### src/rtl/hazard_scoreboard.sv
`default_nettype none
// ============================================================================
// Module   : hazard_scoreboard
// Purpose  : ID-stage hazard unit: forwarding, load-use/RAW/WAW/structural
//            stalls, branch flush, scoreboard for one multi-cycle unit.
//            Optional perf counters enabled by defining HAZARD_PERF_EN.
// Revision : 1.0  initial release
// ============================================================================
module hazard_scoreboard #(
  parameter int NUM_REGS = 32,
  parameter int ADDR_W   = $clog2(NUM_REGS),
  parameter int CNT_W    = 32
) (
  input  logic              clk_i,
  input  logic              rst_i,
  input  logic [ADDR_W-1:0] addr_rs1_ID_i,
  input  logic [ADDR_W-1:0] addr_rs2_ID_i,
  input  logic [ADDR_W-1:0] addr_rd_ID_i,
  input  logic              reg_write_en_ID_i,
  input  logic              mc_req_ID_i,
  input  logic [ADDR_W-1:0] addr_rd_EX_i,
  input  logic [ADDR_W-1:0] addr_rd_MEM_i,
  input  logic [ADDR_W-1:0] addr_rd_WB_i,
  input  logic              reg_write_en_EX_i,
  input  logic              reg_write_en_MEM_i,
  input  logic              reg_write_en_WB_i,
  input  logic [1:0]        sel_wb_EX_i,
  input  logic [1:0]        sel_wb_MEM_i,
  input  logic              branch_EX_i,
  input  logic              mc_done_i,
  input  logic [ADDR_W-1:0] mc_done_rd_i,
  output logic [2:0]        forward_a_o,
  output logic [2:0]        forward_b_o,
  output logic              stall_if_o,
  output logic              stall_id_o,
  output logic              flush_id_o,
  output logic              flush_ex_o,
  output logic              mc_accept_o,
  output logic [CNT_W-1:0]  stall_cycles_o,
  output logic [CNT_W-1:0]  flush_cycles_o
);

  localparam logic [2:0] c_fwd_reg     = 3'd0;
  localparam logic [2:0] c_fwd_ex      = 3'd1;
  localparam logic [2:0] c_fwd_alu_mem = 3'd2;
  localparam logic [2:0] c_fwd_dmem    = 3'd3;
  localparam logic [2:0] c_fwd_wb      = 3'd4;
  localparam logic [2:0] c_fwd_mc      = 3'd5;
  localparam logic [1:0] c_sel_load    = 2'b00;

  logic [NUM_REGS-1:0] r_pending;
  logic                r_busy;

  logic w_load_stall;
  logic w_raw_stall;
  logic w_waw_stall;
  logic w_struct_stall;
  logic w_stall;
  logic w_accept;
  logic w_done_rs1;
  logic w_done_rs2;
  logic w_done_rd;

  // Newest producer wins: EX, then MEM, then WB, then the completing MC result.
  function automatic logic [2:0] fwd_sel(input logic [ADDR_W-1:0] rs);
    fwd_sel = c_fwd_reg;
    if (rs != '0) begin
      if (reg_write_en_EX_i && (addr_rd_EX_i == rs))
        fwd_sel = c_fwd_ex;
      else if (reg_write_en_MEM_i && (addr_rd_MEM_i == rs))
        fwd_sel = (sel_wb_MEM_i != c_sel_load) ? c_fwd_alu_mem : c_fwd_dmem;
      else if (reg_write_en_WB_i && (addr_rd_WB_i == rs))
        fwd_sel = c_fwd_wb;
      else if (mc_done_i && (mc_done_rd_i == rs))
        fwd_sel = c_fwd_mc;
    end
  endfunction

  assign w_done_rs1 = mc_done_i && (mc_done_rd_i == addr_rs1_ID_i);
  assign w_done_rs2 = mc_done_i && (mc_done_rd_i == addr_rs2_ID_i);
  assign w_done_rd  = mc_done_i && (mc_done_rd_i == addr_rd_ID_i);

  assign w_load_stall = (sel_wb_EX_i == c_sel_load) && reg_write_en_EX_i &&
                        (addr_rd_EX_i != '0) &&
                        ((addr_rs1_ID_i == addr_rd_EX_i) || (addr_rs2_ID_i == addr_rd_EX_i));

  // A result completing this cycle is bypassed, so it does not hold the consumer.
  assign w_raw_stall = ((addr_rs1_ID_i != '0) && r_pending[addr_rs1_ID_i] && !w_done_rs1) ||
                       ((addr_rs2_ID_i != '0) && r_pending[addr_rs2_ID_i] && !w_done_rs2);

  assign w_waw_stall = reg_write_en_ID_i && (addr_rd_ID_i != '0) &&
                       r_pending[addr_rd_ID_i] && !w_done_rd;

  assign w_struct_stall = mc_req_ID_i && r_busy && !mc_done_i;

  assign w_stall  = (w_load_stall || w_raw_stall || w_waw_stall || w_struct_stall) &&
                    !branch_EX_i;
  assign w_accept = mc_req_ID_i && !w_stall && !branch_EX_i;

  always_comb begin
    forward_a_o = fwd_sel(addr_rs1_ID_i);
    forward_b_o = fwd_sel(addr_rs2_ID_i);
    stall_if_o  = w_stall;
    stall_id_o  = w_stall;
    flush_id_o  = branch_EX_i;
    flush_ex_o  = branch_EX_i || w_stall;
    mc_accept_o = w_accept;
  end

  // Set is applied after clear so an accept to the completing register wins.
  always_ff @(posedge clk_i or posedge rst_i) begin
    if (rst_i) begin
      r_pending <= '0;
      r_busy    <= 1'b0;
    end else begin
      if (mc_done_i && (mc_done_rd_i != '0))
        r_pending[mc_done_rd_i] <= 1'b0;
      if (w_accept && (addr_rd_ID_i != '0))
        r_pending[addr_rd_ID_i] <= 1'b1;
      if (w_accept)
        r_busy <= 1'b1;
      else if (mc_done_i)
        r_busy <= 1'b0;
    end
  end

`ifdef HAZARD_PERF_EN
  localparam logic [CNT_W-1:0] c_cnt_one = {{(CNT_W-1){1'b0}}, 1'b1};

  logic [CNT_W-1:0] r_stall_cnt;
  logic [CNT_W-1:0] r_flush_cnt;

  always_ff @(posedge clk_i or posedge rst_i) begin
    if (rst_i) begin
      r_stall_cnt <= '0;
      r_flush_cnt <= '0;
    end else begin
      if (w_stall && (r_stall_cnt != '1))
        r_stall_cnt <= r_stall_cnt + c_cnt_one;
      if (branch_EX_i && (r_flush_cnt != '1))
        r_flush_cnt <= r_flush_cnt + c_cnt_one;
    end
  end

  assign stall_cycles_o = r_stall_cnt;
  assign flush_cycles_o = r_flush_cnt;
`else
  assign stall_cycles_o = '0;
  assign flush_cycles_o = '0;
`endif

endmodule
`default_nettype wire

### config.mk
export PLATFORM = ihp-sg13g2
export DESIGN_NAME = hazard_scoreboard
export DESIGN_NICKNAME = d
export VERILOG_FILES = /design/src/rtl/hazard_scoreboard.sv
export SDC_FILE = /design/constraint.sdc
export NUM_CORES = 1
export LEC_CHECK = 0
export BUFFER_PORTS_ARGS = -buffer_cell sg13g2_buf_2
export CAP_MARGIN = 10
export CORE_MARGIN = 24
export CORE_UTILIZATION = 35
export CTS_BUF_LIST = sg13g2_buf_4 sg13g2_buf_8
export DETAILED_ROUTE_END_ITERATION = 10
export PLACE_DENSITY = 0.56
export RECOVER_POWER = 50
export SLEW_MARGIN = 20
export SYNTH_ARGS = -nofsm -noshare
export SYNTH_HDL_FRONTEND = slang
export SYNTH_SLANG_ARGS = --single-unit
### constraint.sdc
create_clock -name clk_i -period 1.4 [get_ports clk_i]
set_input_delay 0.14 -clock clk_i [delete_from_list [all_inputs] [get_ports clk_i]]
set_output_delay 0.14 -clock clk_i [all_outputs]
set_load 0.01 [all_outputs]
* Word level (Yosys, flattened, before mapping)
Cells that the tools add are included.
** Storage, ports and cells
- Logic and storage cells :: 95
- Bits of input ports :: 48
- Bits in registers :: 33
** Cells by class
- Order comparisons :: 6
- Bitwise gates (word level) :: 3
- Equal/unequal tests :: 11
- Reductions and logical operators :: 48
- Muxes and demuxes :: 25
** Operator list (count)
- two-way mux 32 bit :: 2
- equality test 5 bit :: 11
- AND 32 bit :: 1
- inverter 32 bit :: 1
- bitwise OR 32 bit :: 1
- two-way mux 3 bit :: 10
- logical AND 1 bit :: 28
- nonzero test 5 bit :: 5
- < comparator 5 x 6 -> 1 bit (second input constant) :: 4
- binary-select mux 1 bit (select 5 bit) :: 3
- demux 1 bit (select 5 bit) :: 2
- greater-or-equal comparator 5 x 1 -> 1 bit (second input constant) :: 2
- two-way mux 1 bit :: 8
- logical NOT 1 bit :: 6
- logical OR 1 bit :: 6
- nonzero test 2 bit :: 2
- logical NOT 2 bit :: 1

* Depth between registers and ports, before layout
Gate-level depths: netlist (run 1).
- Depth after elaboration :: 14
- Depth in mapped cells :: 11

* Worst setup path after synthesis (run 1)
OpenSTA, ideal clock, no wires.
- Path kind :: in2out
- Start point :: input addr_rs2_ID_i[1]
- End point :: output stall_if_o
- Arrival :: 1.238 ns
- Path slack :: 0.022 ns
- Stages :: 11
- Cells stage by stage :: buf_4 buf_8 xor2_1 nor4_2 and3_1 nor4_2 a22oi_1 nand3_1 buf_8 nor2b_1 buf_1
** On the way
- Longest elaborated chain between the ends :: 9
- Elaborated cells between the ends (all ways) :: 16
** Ends and longest elaborated chain
- start, declared :: line 17 : input logic [ADDR_W-1:0] addr_rs2_ID_i,
- binary-select mux 1 bit (select 5 bit) or equality test 5 bit (tied branches) :: line 89, 80
- two-way mux 1 bit (not written as such) or logical AND 1 bit (tied branches) :: line 89, 80
- logical AND 1 bit or logical NOT 1 bit (tied branches) :: line 89 : ((addr_rs2_ID_i != '0) && r_pending[addr_rs2_ID_i] && !w_done_rs2);
- logical AND 1 bit :: line 89
- logical OR 1 bit :: line 88 : assign w_raw_stall = ((addr_rs1_ID_i != '0) && r_pending[addr_rs1_ID_i] && !w_done_rs1) ||
- logical OR 1 bit * (3 in series) :: line 96 : assign w_stall = (w_load_stall || w_raw_stall || w_waw_stall || w_struct_stall) &&
- logical AND 1 bit * :: line 96
- end, declared :: line 34 : output logic stall_if_o,
Every way passes the cells marked *; elsewhere a longest branch is shown, timed or not. The select of a mux whose other input is x is not followed.

* Worst setup path in the final report (run 1)
- Start point :: register r_pending[8]
- End point :: register r_pending[9]
** On the way
- Longest elaborated chain between the ends :: 14
- Elaborated cells between the ends (all ways) :: 22
** Ends and longest elaborated chain
- start, declared :: line 51 : logic [NUM_REGS-1:0] r_pending;
- start signal, assigned :: line 113 : r_pending <= '0;
- start signal, assigned by index :: line 117 : r_pending[mc_done_rd_i] <= 1'b0;
- start signal, assigned by index :: line 119 : r_pending[addr_rd_ID_i] <= 1'b1;
- binary-select mux 1 bit (select 5 bit) (on tied branches) :: line 88, 89
- two-way mux 1 bit (on tied branches) :: line 88, 89
- logical AND 1 bit (on tied branches) (2 in series) :: line 88, 89
- logical OR 1 bit :: line 88
- logical OR 1 bit :: line 96
- logical OR 1 bit * (2 in series) :: line 96
- logical AND 1 bit * :: line 96
- logical NOT 1 bit * :: line 98 : assign w_accept = mc_req_ID_i && !w_stall && !branch_EX_i;
- logical AND 1 bit * (2 in series) :: line 98
- logical AND 1 bit * :: line 118 : if (w_accept && (addr_rd_ID_i != '0))
- two-way mux 32 bit * :: line 118
Marked as above.
A chain may end at the register's enable or synchronous reset.

==> impl_metrics.tcl, run 1 <==
set metrics [dict create \
    grt_antenna_before_repair 0 \
    power_frac_comb_pct 31.6 \
    p_switching_uw 715 \
    dieArea_sq_mm 0.0341 \
    p_clk_share_pct 15.8 \
    drt_wl_total_um 18500 \
    hold_depth 3 \
    rsz0062_at_grt "true" \
    tapCellCount 0 \
    clockBufferDepth 2 \
    grt_util_all_layers_pct 7.17 \
    critPathKind "reg2reg" \
    max_slew_margin_pct 85.3 \
    fin_crit_ps 1640 \
    drive_gt1_share_pct 25.4 \
    crit_end "r_pending[9]$_DFF_PP0_" \
    cts_root_buf "buf_4" \
    ios 123 \
    ff2ff_setup_slack_ps -240 \
    cp_max_fo 6 \
    final_cells 619 \
    synth_area_per_cell_sq_um 14.5 \
    grt_pass1_vias 3638 \
    syn2layout_area_growth_pct 23.6 \
    ir_drop_mv 3.83 \
    cts_tree "done" \
    worstHoldPathType "in2reg" \
    wl_per_cell_um 29.9 \
    synth_area_sq_mm 0.00654 \
    p_int_mw 2.13 \
    grt_pass1_wl_um 26900 \
    wl_metal3_um 8390 \
    rr_startpoint "r_pending[8]$_DFF_PP0_" \
    synthCells 451 \
    rows 35 \
    cp.required_ps 1490 \
    seqPwrFrac_pct 52.6 \
    endpoint_kind "register" \
    num_antenna_cells 0 \
    fin_skew_ps 6.68 \
    violations "negative setup slack" \
    p_total_mw 2.85 \
    ant_nets 0 \
    startpoint "r_pending[8]$_DFF_PP0_" \
    max_freq_mhz 609 \
    drtIter0Drc 194 \
    cts_max_level 3 \
    swShare_pct 25.1 \
    r2r-end "r_pending[9]$_DFF_PP0_" \
    start_util_pct 36.3 \
    rr_worst_depth 13 \
    cts_hold_buf 0 \
    portBuffers 58 \
    die_width_um 185 \
    fin_crit_sh_pct 117 \
    powerDensity_mw_per_mm2 352 \
    max_cap_viol_count 0 \
    cts.sinks 32 \
    final_common_cell "buf_1" \
    layout.cells.most_common_list "buf_1 (97), buf_2 (77), o21ai_1 (67), tielo (64), xor2_1 (38)" \
    yosysUniqueCellTypes 35 \
    tightest_slew_ps 367 \
    wl_metal4_um 841 \
    fin_nets 669 \
    yosys_warnings 1 \
    grt_max_degree 9 \
    cp-start-kind "register" \
    insertion_delay_ps 230 \
    maxSlewViolCount 0 \
    hold_viol_final 0 \
    cp.arrival_ps 1730 \
    yosysSeqAreaShare_pct 24.0 \
    gp_congestion 0.559 \
    vias 3500 \
    grt.overflow.total 0 \
    die_y_um 185 \
    drc 0 \
    cts.clk_slew.worst_paths_ps 40 \
    core-area_sq_mm 0.0180 \
    dp_cells 591 \
    outcome "finished, violations left" \
    setup_viol 36 \
    metal2_length_um 9250 \
    via_per_inst 5.65 \
    p_leak_nw 664 \
    dp_hpwl_um 15400 \
    numCtsBuffers 9 \
    synth_seq_cells 32 \
    first_pass_iters 4 \
    drv_fanout 0 \
    fin_ws_ps -241 \
]
-- flip-flops by register name, summed over array words and instances, names as in the netlist --
name	count
r_busy	1
r_pending	31
-- synth_stat cells (all sizes together) --
cell | n | area share, %
nand2b | 29 | 4.0
or2 | 4 | 0.58
and4 | 1 | 0.22
nand3b | 4 | 0.78
xor2 | 38 | 8.4
and2 | 3 | 0.42
mux4 | 14 | 8.2
dfrbpq | 32 | 24
tielo | 1 | 0.11
o21ai | 67 | 9.3
inv | 6 | 0.50
nand3 | 19 | 2.6
a21oi | 5 | 0.69
nand4 | 2 | 0.33
xnor2 | 7 | 1.6
mux2 | 23 | 6.5
nor4 | 14 | 2.8
nor3 | 10 | 1.5
a22oi | 5 | 0.83
a221oi | 5 | 1.1
nor2 | 13 | 1.4
nor2b | 15 | 2.2
nand2 | 25 | 2.8
and3 | 6 | 1.2
or3 | 1 | 0.19
buf | 102 | 18
-- cell families (layout without fill, tap and decap cells) --
group / count (synthesis) / in the layout / share of synthesized area [%]
AND/OR/NAND/NOR: 146 / 146 / 21.1
buffers and inverters: 108 / 213 / 18.2
AO/OA/AOI/OAI: 82 / 82 / 11.9
XOR/XNOR: 45 / 45 / 9.98
multiplexers: 37 / 37 / 14.7
flip-flops: 32 / 32 / 24.0
other: 1 / 64 / 0.111
-- routing by layer --
metal	vias up	GRT usage (%)	share of wire, %
Metal5	-	0	0.19
Metal4	2	0.0795	4.5
Metal3	94	11.5	45
Metal2	1599	17.8	50
Metal1	1805	-	-
-- what timing repair did --
action / in CTS / in global routing
resized for setup: 43 / 26
pin swaps: 25 / 22
setup buffers: 17 / 11
endpoints found under the setup margin: 36 / 41
-- through the flow --
stage / setup TNS [ps] / hold slack [ps] / worst slack [ps] / utilization (%) / cell area (sq um)
final: -4000 / 194 / -241 / 44.8 / 8090
after global routing: -8080 / 174 / -354 / 44.8 / 8090
after CTS: -5450 / 164 / -234 / 43.9 / 7910
after detailed placement: -6640 / 297 / -235 / 41.3 / 7450
after global placement: -6180 / 292 / -217 / 41.3 / 7450
after floorplan: 0 / 266 / 22.5 / - / 7000
-- worst max-delay path, cell delays in order (launching register included) --
cell      delay (ps)
dfrbpq_2         220
mux4_1           200
mux2_2           140
nand2_2           40
nand3_1          100
a22oi_1          110
nand3_1          130
buf_8            110
buf_1             90
buf_8             80
buf_8             70
buf_8             70
buf_16            70
o21ai_1           80
-- layout make-up --
class,count,area [sq um]
multi-input combinational,310,3860
timing repair buffer,198,1990
clock buffer,9,131
tie,64,464
inverter,6,32.7
sequential,32,1610
fill,1139,9950
-- power groups by stage --
| stage | sequential [mW] | combinational (mW) | clock, mW |
|---|---|---|---|
| floorplan | 1.45 | 0.574 | 0 |
| global placement | 1.49 | 0.730 | 0 |
| detailed placement | 1.50 | 0.741 | 0 |
| CTS | 1.50 | 0.838 | 0.453 |
| global route | 1.51 | 0.981 | 0.491 |
| finish | 1.50 | 0.901 | 0.449 |
-- worst min path at each step --
stage	start	endpoint	slack, ps
floorplan	r_busy$_DFFE_PP0P_	r_busy$_DFFE_PP0P_	270
global placement	r_busy$_DFFE_PP0P_	r_busy$_DFFE_PP0P_	290
detailed placement	r_busy$_DFFE_PP0P_	r_busy$_DFFE_PP0P_	300
CTS	mc_req_ID_i	r_busy$_DFFE_PP0P_	160
global route	mc_req_ID_i	r_busy$_DFFE_PP0P_	170
finish	mc_req_ID_i	r_busy$_DFFE_PP0P_	190
Power figures use the tool's default switching activity.
==> run 2: changes to the inputs <==
CORE_UTILIZATION = 55   (was 35)
PLACE_DENSITY = 0.82   (was 0.56)
REMOVE_ABC_BUFFERS = 1   (was not set)
SLEW_MARGIN = not set   (was 20)
==> impl_metrics.tcl, run 2 (same netlist as run 1, synthesis figures left out) <==
set metrics [dict create \
    drtIter0Drc 487 \
    top_register "r_pending" \
    ant_nets 0 \
    grt_max_degree 9 \
    fin_crit_ps 1680 \
    drt_wl_total_um 17900 \
    cts.clk_slew.worst_paths_ps 40 \
    cp_max_fo 4 \
    cp_cell_sequence "buf_1 -> mux2_1 -> a221oi_1 -> a22oi_1 -> o21ai_1 -> nand3_1 -> buf_8 -> buf_1 -> nor2_2 -> buf_2" \
    hold_viol_final 0 \
    cp_common_cell "buf_1" \
    via_per_inst 6.23 \
    first_pass_iters 5 \
    numCtsBuffers 9 \
    syn2layout_area_growth_pct 17.2 \
    cp_slowest_cell "dfrbpq_2" \
    worstHoldPathType "in2reg" \
    portBuffers 58 \
    grt.overflow.total 0 \
    cts_tree "done" \
    cts_hold_buf 0 \
    rsz0062_at_grt "true" \
    gp_congestion 0.591 \
    max_slew_margin_pct 86.1 \
    drv_fanout 0 \
    vias 3705 \
    grt_pass1_wl_um 25900 \
    tightest_slew_ps 349 \
    clockBufferDepth 2 \
    core-area_sq_mm 0.0115 \
    ir_drop_mv 3.62 \
    drc 0 \
    cp.arrival_ps 1540 \
    grt_antenna_before_repair 0 \
    cts_root_buf "buf_4" \
    top_regs "r_pending: 31 flops, r_busy: 1 flops" \
    final_common_cell "buf_1" \
    endpoint_kind "primary output" \
    critPathKind "reg2out" \
    ios 123 \
    grt_util_all_layers_pct 9.49 \
    max_freq_mhz 597 \
    dp_hpwl_um 14600 \
    powerDensity_mw_per_mm2 357 \
    p_leak_nw 292 \
    cp-start-kind "register" \
    outcome "finished, violations left" \
    rows 28 \
    maxSlewViolCount 0 \
    cts_max_level 3 \
    die_width_um 157 \
    seq_area_sq_mm 0.00160 \
    insertion_delay_ps 220 \
    postLayoutCoreUtil_pct 66.5 \
    slowest_delay_ps 210 \
    nFillCells 560 \
    place_ws_ps -229 \
    setup_viol 35 \
    die_y_um 157 \
    fin_skew_ps 6.86 \
    drive_gt1_share_pct 22.2 \
    cp.required_ps 1260 \
    max_cap_viol_count 0 \
    fin_crit_sh_pct 120 \
    wl_per_cell_um 30.1 \
    fin_ws_ps -275 \
    violations "negative setup slack" \
    tapCellCount 0 \
    largest_register_ffs 31 \
    start_util_pct 56.7 \
    multi_input_area_sq_mm 0.00384 \
    fin_nets 645 \
    num_antenna_cells 0 \
    dieArea_sq_mm 0.0247 \
    cts.sinks 32 \
    layout.cells.most_common_list "buf_1 (88), buf_2 (68), o21ai_1 (67), tielo (64), xor2_1 (38)" \
    grt_pass1_vias 3596 \
]
[run 2: cell count changes in the layout (fill, tap and decap cells not counted), sizes merged]
cell	before	now
buf	207	183
[run 2: worst paths after layout]
path	start	cells past startpoint	to	slack, ps
worst max-delay path	r_pending[11]$_DFF_PP0_	10	mc_accept_o	-280
worst min-delay path	mc_done_i	3	r_busy$_DFFE_PP0P_	210
worst max register to register	r_pending[11]$_DFF_PP0_	10	r_pending[17]$_DFF_PP0_	-110
worst min register to register	r_busy$_DFFE_PP0P_	2	r_busy$_DFFE_PP0P_	310
max in group asynchronous	rst_i	3	r_pending[28]$_DFF_PP0_	800
min in group asynchronous	rst_i	2	r_pending[26]$_DFF_PP0_	320
[run 2: power by group]
group	internal, mW	switching (mW)
clock	0.235	0.210
combinational	0.404	0.400
sequential	1.40	0.0868
total	2.04	0.697
[run 2: final cells by class]
| class | count | share of cell area, % |
|---|---|---|
| clock buffers | 9 | 1.70 |
| multi-input cells | 310 | 50.0 |
| repair buffers | 174 | 21.0 |
| flip-flops and latches | 32 | 20.8 |
| inverters | 6 | 0.426 |
| tie cells | 64 | 6.06 |
[run 2: critical path: cells and delay by family, from the launching register on]
family,cells,cell delay [ps]
buf+inv,4,370
simple gates,2,220
compound gates,3,410
flops,1,210
mux,1,110
[run 2: layer usage]
metal   global-route usage, %  routed length (um)  share of wire (%)
Metal4                   1.19                1450                8.1
Metal2                   23.4                8420                 47
Metal5                      0                  17              0.095
Metal3                   14.5                8000                 45
[run 2: metrics by stage]
step / instances / hold slack (ps) / setup TNS (ps) / power (mW) / area (sq um)
floorplan: 412 / 265 / -2080 / 1.85 / 5840
global placement: 574 / 279 / -4430 / 2.18 / 7290
detailed placement: 574 / 288 / -6430 / 2.21 / 7290
CTS: 591 / 181 / -2040 / 2.69 / 7560
global route: 595 / 205 / -5980 / 2.86 / 7670
finish: 595 / 209 / -3310 / 2.74 / 7670
[run 2: timing repair]
| action | 4_1_cts | 5_1_grt |
|---|---|---|
| pin swaps | 17 | 9 |
| endpoints found under the setup margin | 33 | 39 |
| setup buffers | 8 | 4 |
| gates resized for setup | 26 | 13 |
==> run 3: changes to the inputs <==
ABC_AREA = 1   (was not set)
CORE_ASPECT_RATIO = 0.6   (was not set)
PLACE_DENSITY = 0.81   (was 0.82)
==> impl_metrics.tcl, run 3 <==
set metrics [dict create \
    ant_nets 0 \
    p_total_mw 3.02 \
    hold_end "r_busy$_DFFE_PP0P_" \
    first_pass_iters 4 \
    cts.clk_slew.worst_paths_ps 30 \
    cts.sinks 32 \
    dp_hpwl_um 18200 \
    rsz0062_at_grt "true" \
    ff2ff_setup_slack_ps -100 \
    metal2_length_um 10100 \
    cp.arrival_ps 1410 \
    cts_max_level 3 \
    max_freq_mhz 645 \
    fin_ws_ps -150 \
    via_per_inst 5.76 \
    insertion_delay_ps 170 \
    fin_crit_sh_pct 111 \
    yosysUniqueCellTypes 35 \
    violations "negative setup slack" \
    vias 4560 \
    drt_wl_total_um 21600 \
    hold_slack_ps 231 \
    ios 123 \
    grt.overflow.total 0 \
    place_ws_ps -291 \
    wl_metal4_um 1240 \
    powerDensity_mw_per_mm2 354 \
    setup_viol 36 \
    layout.cells.most_common_list "nand2_1 (119), nand3_1 (100), buf_1 (95), buf_2 (67), tielo (64)" \
    cp-start-kind "input port" \
    syn2layout_area_growth_pct 22.4 \
    cp.required_ps 1260 \
    synth_top_cell_area_share_pct 22.5 \
    ys_top_cells_by_count "nand2_1 (127), nand3_1 (100), buf_1 (70)" \
    num_antenna_cells 0 \
    die_y_um 135 \
    yosysMostFrequentCell "nand2_1" \
    synth_seq_cells 32 \
    synth_area_per_cell_sq_um 10.9 \
    grt_pass1_vias 4423 \
    yosys_warnings 1 \
    drv_fanout 0 \
    core-area_sq_mm 0.0121 \
    ir_drop_mv 11.6 \
    grt_util_all_layers_pct 10.7 \
    hold_depth 3 \
    cp_common_cell "nor2_2" \
    tapCellCount 0 \
    fin_nets 841 \
    clockBufferDepth 2 \
    p_leak_nw 271 \
    critPathTopFamily "simple AND/OR/NAND/NOR gates" \
    startpoint "addr_rd_ID_i[1]" \
    cts_hold_buf 0 \
    largest_register_ffs 31 \
    top_regs "r_pending: 31 flops, r_busy: 1 flops" \
    final_common_cell "nand2_1" \
    cp_cell_sequence "buf_4 -> nor2_2 -> buf_4 -> nand2_1 -> nand2_1 -> nor2_2 -> nor2_1 -> nor2_2 -> nand2_2 -> nor2_2 -> nor2b_2 -> nor2b_2 -> nand3_1 -> nor3_2 -> buf_2 -> buf_8 -> buf_8" \
    post_dp_cell_area_sq_mm 0.00791 \
    dieArea_sq_mm 0.0261 \
    drtIter0Drc 455 \
    maxSlewViolCount 0 \
    drive_gt1_share_pct 24.0 \
    rr_worst_depth 14 \
    yosys.area.top_type "dfrbpq_1" \
    outcome "finished, violations left" \
    endpoint_kind "primary output" \
    synth_area_leaders "dfrbpq_1 (23%), nand2_1 (13%), nand3_1 (13%)" \
    cp_slowest_cell "nand3_1" \
    r2r-end "r_pending[4]$_DFF_PP0_" \
    max_slew_margin_pct 85.0 \
    worstHoldStart "mc_done_i" \
    rr_startpoint "r_pending[20]$_DFF_PP0_" \
    cts_root_buf "buf_8" \
    tightest_slew_ps 376 \
    cp_max_fo 6 \
    wl_metal3_um 9980 \
    die_width_um 193 \
    yosysSeqAreaShare_pct 22.5 \
    numCtsBuffers 9 \
    drc 0 \
    grt_max_degree 9 \
    rows 22 \
    start_util_pct 57.8 \
    critPathKind "in2out" \
    grt_antenna_before_repair 0 \
    gp_congestion 0.565 \
    tns_ps -3460 \
    synthCells 636 \
    design_area_sq_mm 0.00852 \
    fin_skew_ps 2.96 \
    portBuffers 58 \
    wl_per_cell_um 27.3 \
    worstHoldPathType "in2reg" \
    fin_crit_ps 1550 \
    cts_tree "done" \
    top_register "r_pending" \
    grt_pass1_wl_um 30800 \
    synth_area_sq_mm 0.00696 \
    hold_viol_final 0 \
    max_cap_viol_count 0 \
    path_buf_inv 5 \
    synth_ff_type "dfrbpq_1" \
    slowest_delay_ps 120 \
]
[run 3: cell types whose count changed after synthesis, moves of 15 or more]
cell      before  now
xor2_1        38   13
nand2b_1      29    6
nor2_1        13   37
nand2_1       25  127
mux2_1        18    0
inv_1          6   53
nand3_1       19  100
a21oi_1        5   20
o21ai_1       67   45
[run 3: worst min-delay path, delay by kind of cell]
family | cells | cell delay (ps)
compound gates | 1 | 110
buf+inv | 2 | 110
[run 3: per-stage QoR]
step	utilization, %	cells
6_report	70.7	791
5_1_grt	70.7	791
4_1_cts	69.1	785
3_5_place_dp	65.6	770
3_3_place_gp	65.6	770
2_1_floorplan	-	597
[run 3: logic make-up after synthesis]
| family | after synthesis | synth area share [%] |
|---|---|---|
| and+or+nand+nor | 333 | 40.5 |
| buffers and inverters | 167 | 20.9 |
| AOI/OAI and AO/OA | 77 | 10.6 |
| DFF | 32 | 22.5 |
| xor gates and xnor gates | 26 | 5.42 |
| other | 1 | 0.104 |
[run 3: power by group]
group,internal [mW],total (mW),switching [mW]
clock,0.470,0.728,0.257
sequential,1.41,1.50,0.0848
combinational,0.316,0.794,0.478
total,2.20,3.02,0.820
[run 3: metal layers]
layer	track usage (%)	vias up	part of all wire, %
Metal4	0.332	24	5.7
Metal5	0	-	1.2
Metal1	-	2258	-
Metal2	23.5	2036	47
Metal3	19.3	242	46
[run 3: timing repair]
action                                  4_1_cts  5_1_grt
setup buffers                                 6        7
resized for setup                            35       34
endpoints found under the setup margin       36       40
pin swaps                                    13       17
cloned                                        0        0
[run 3: how the worst max path moves through the flow]
stage | to | cells after the start
floorplan | r_pending[10]$_DFF_PP0_ | 10
global placement | r_pending[22]$_DFF_PP0_ | 18
CTS | mc_accept_o | 14
detailed placement | r_pending[22]$_DFF_PP0_ | 18
finish | mc_accept_o | 17
global route | mc_accept_o | 14
[run 3: area by class of cell]
class                   instances  area (sq um)
repair buffers                185          1790
fillers                       637          3530
tie cells                      64           464
multi-input cells             436          4020
flip-flops and latches         32          1610
clock buffers                   9           212
inverters                      65           415
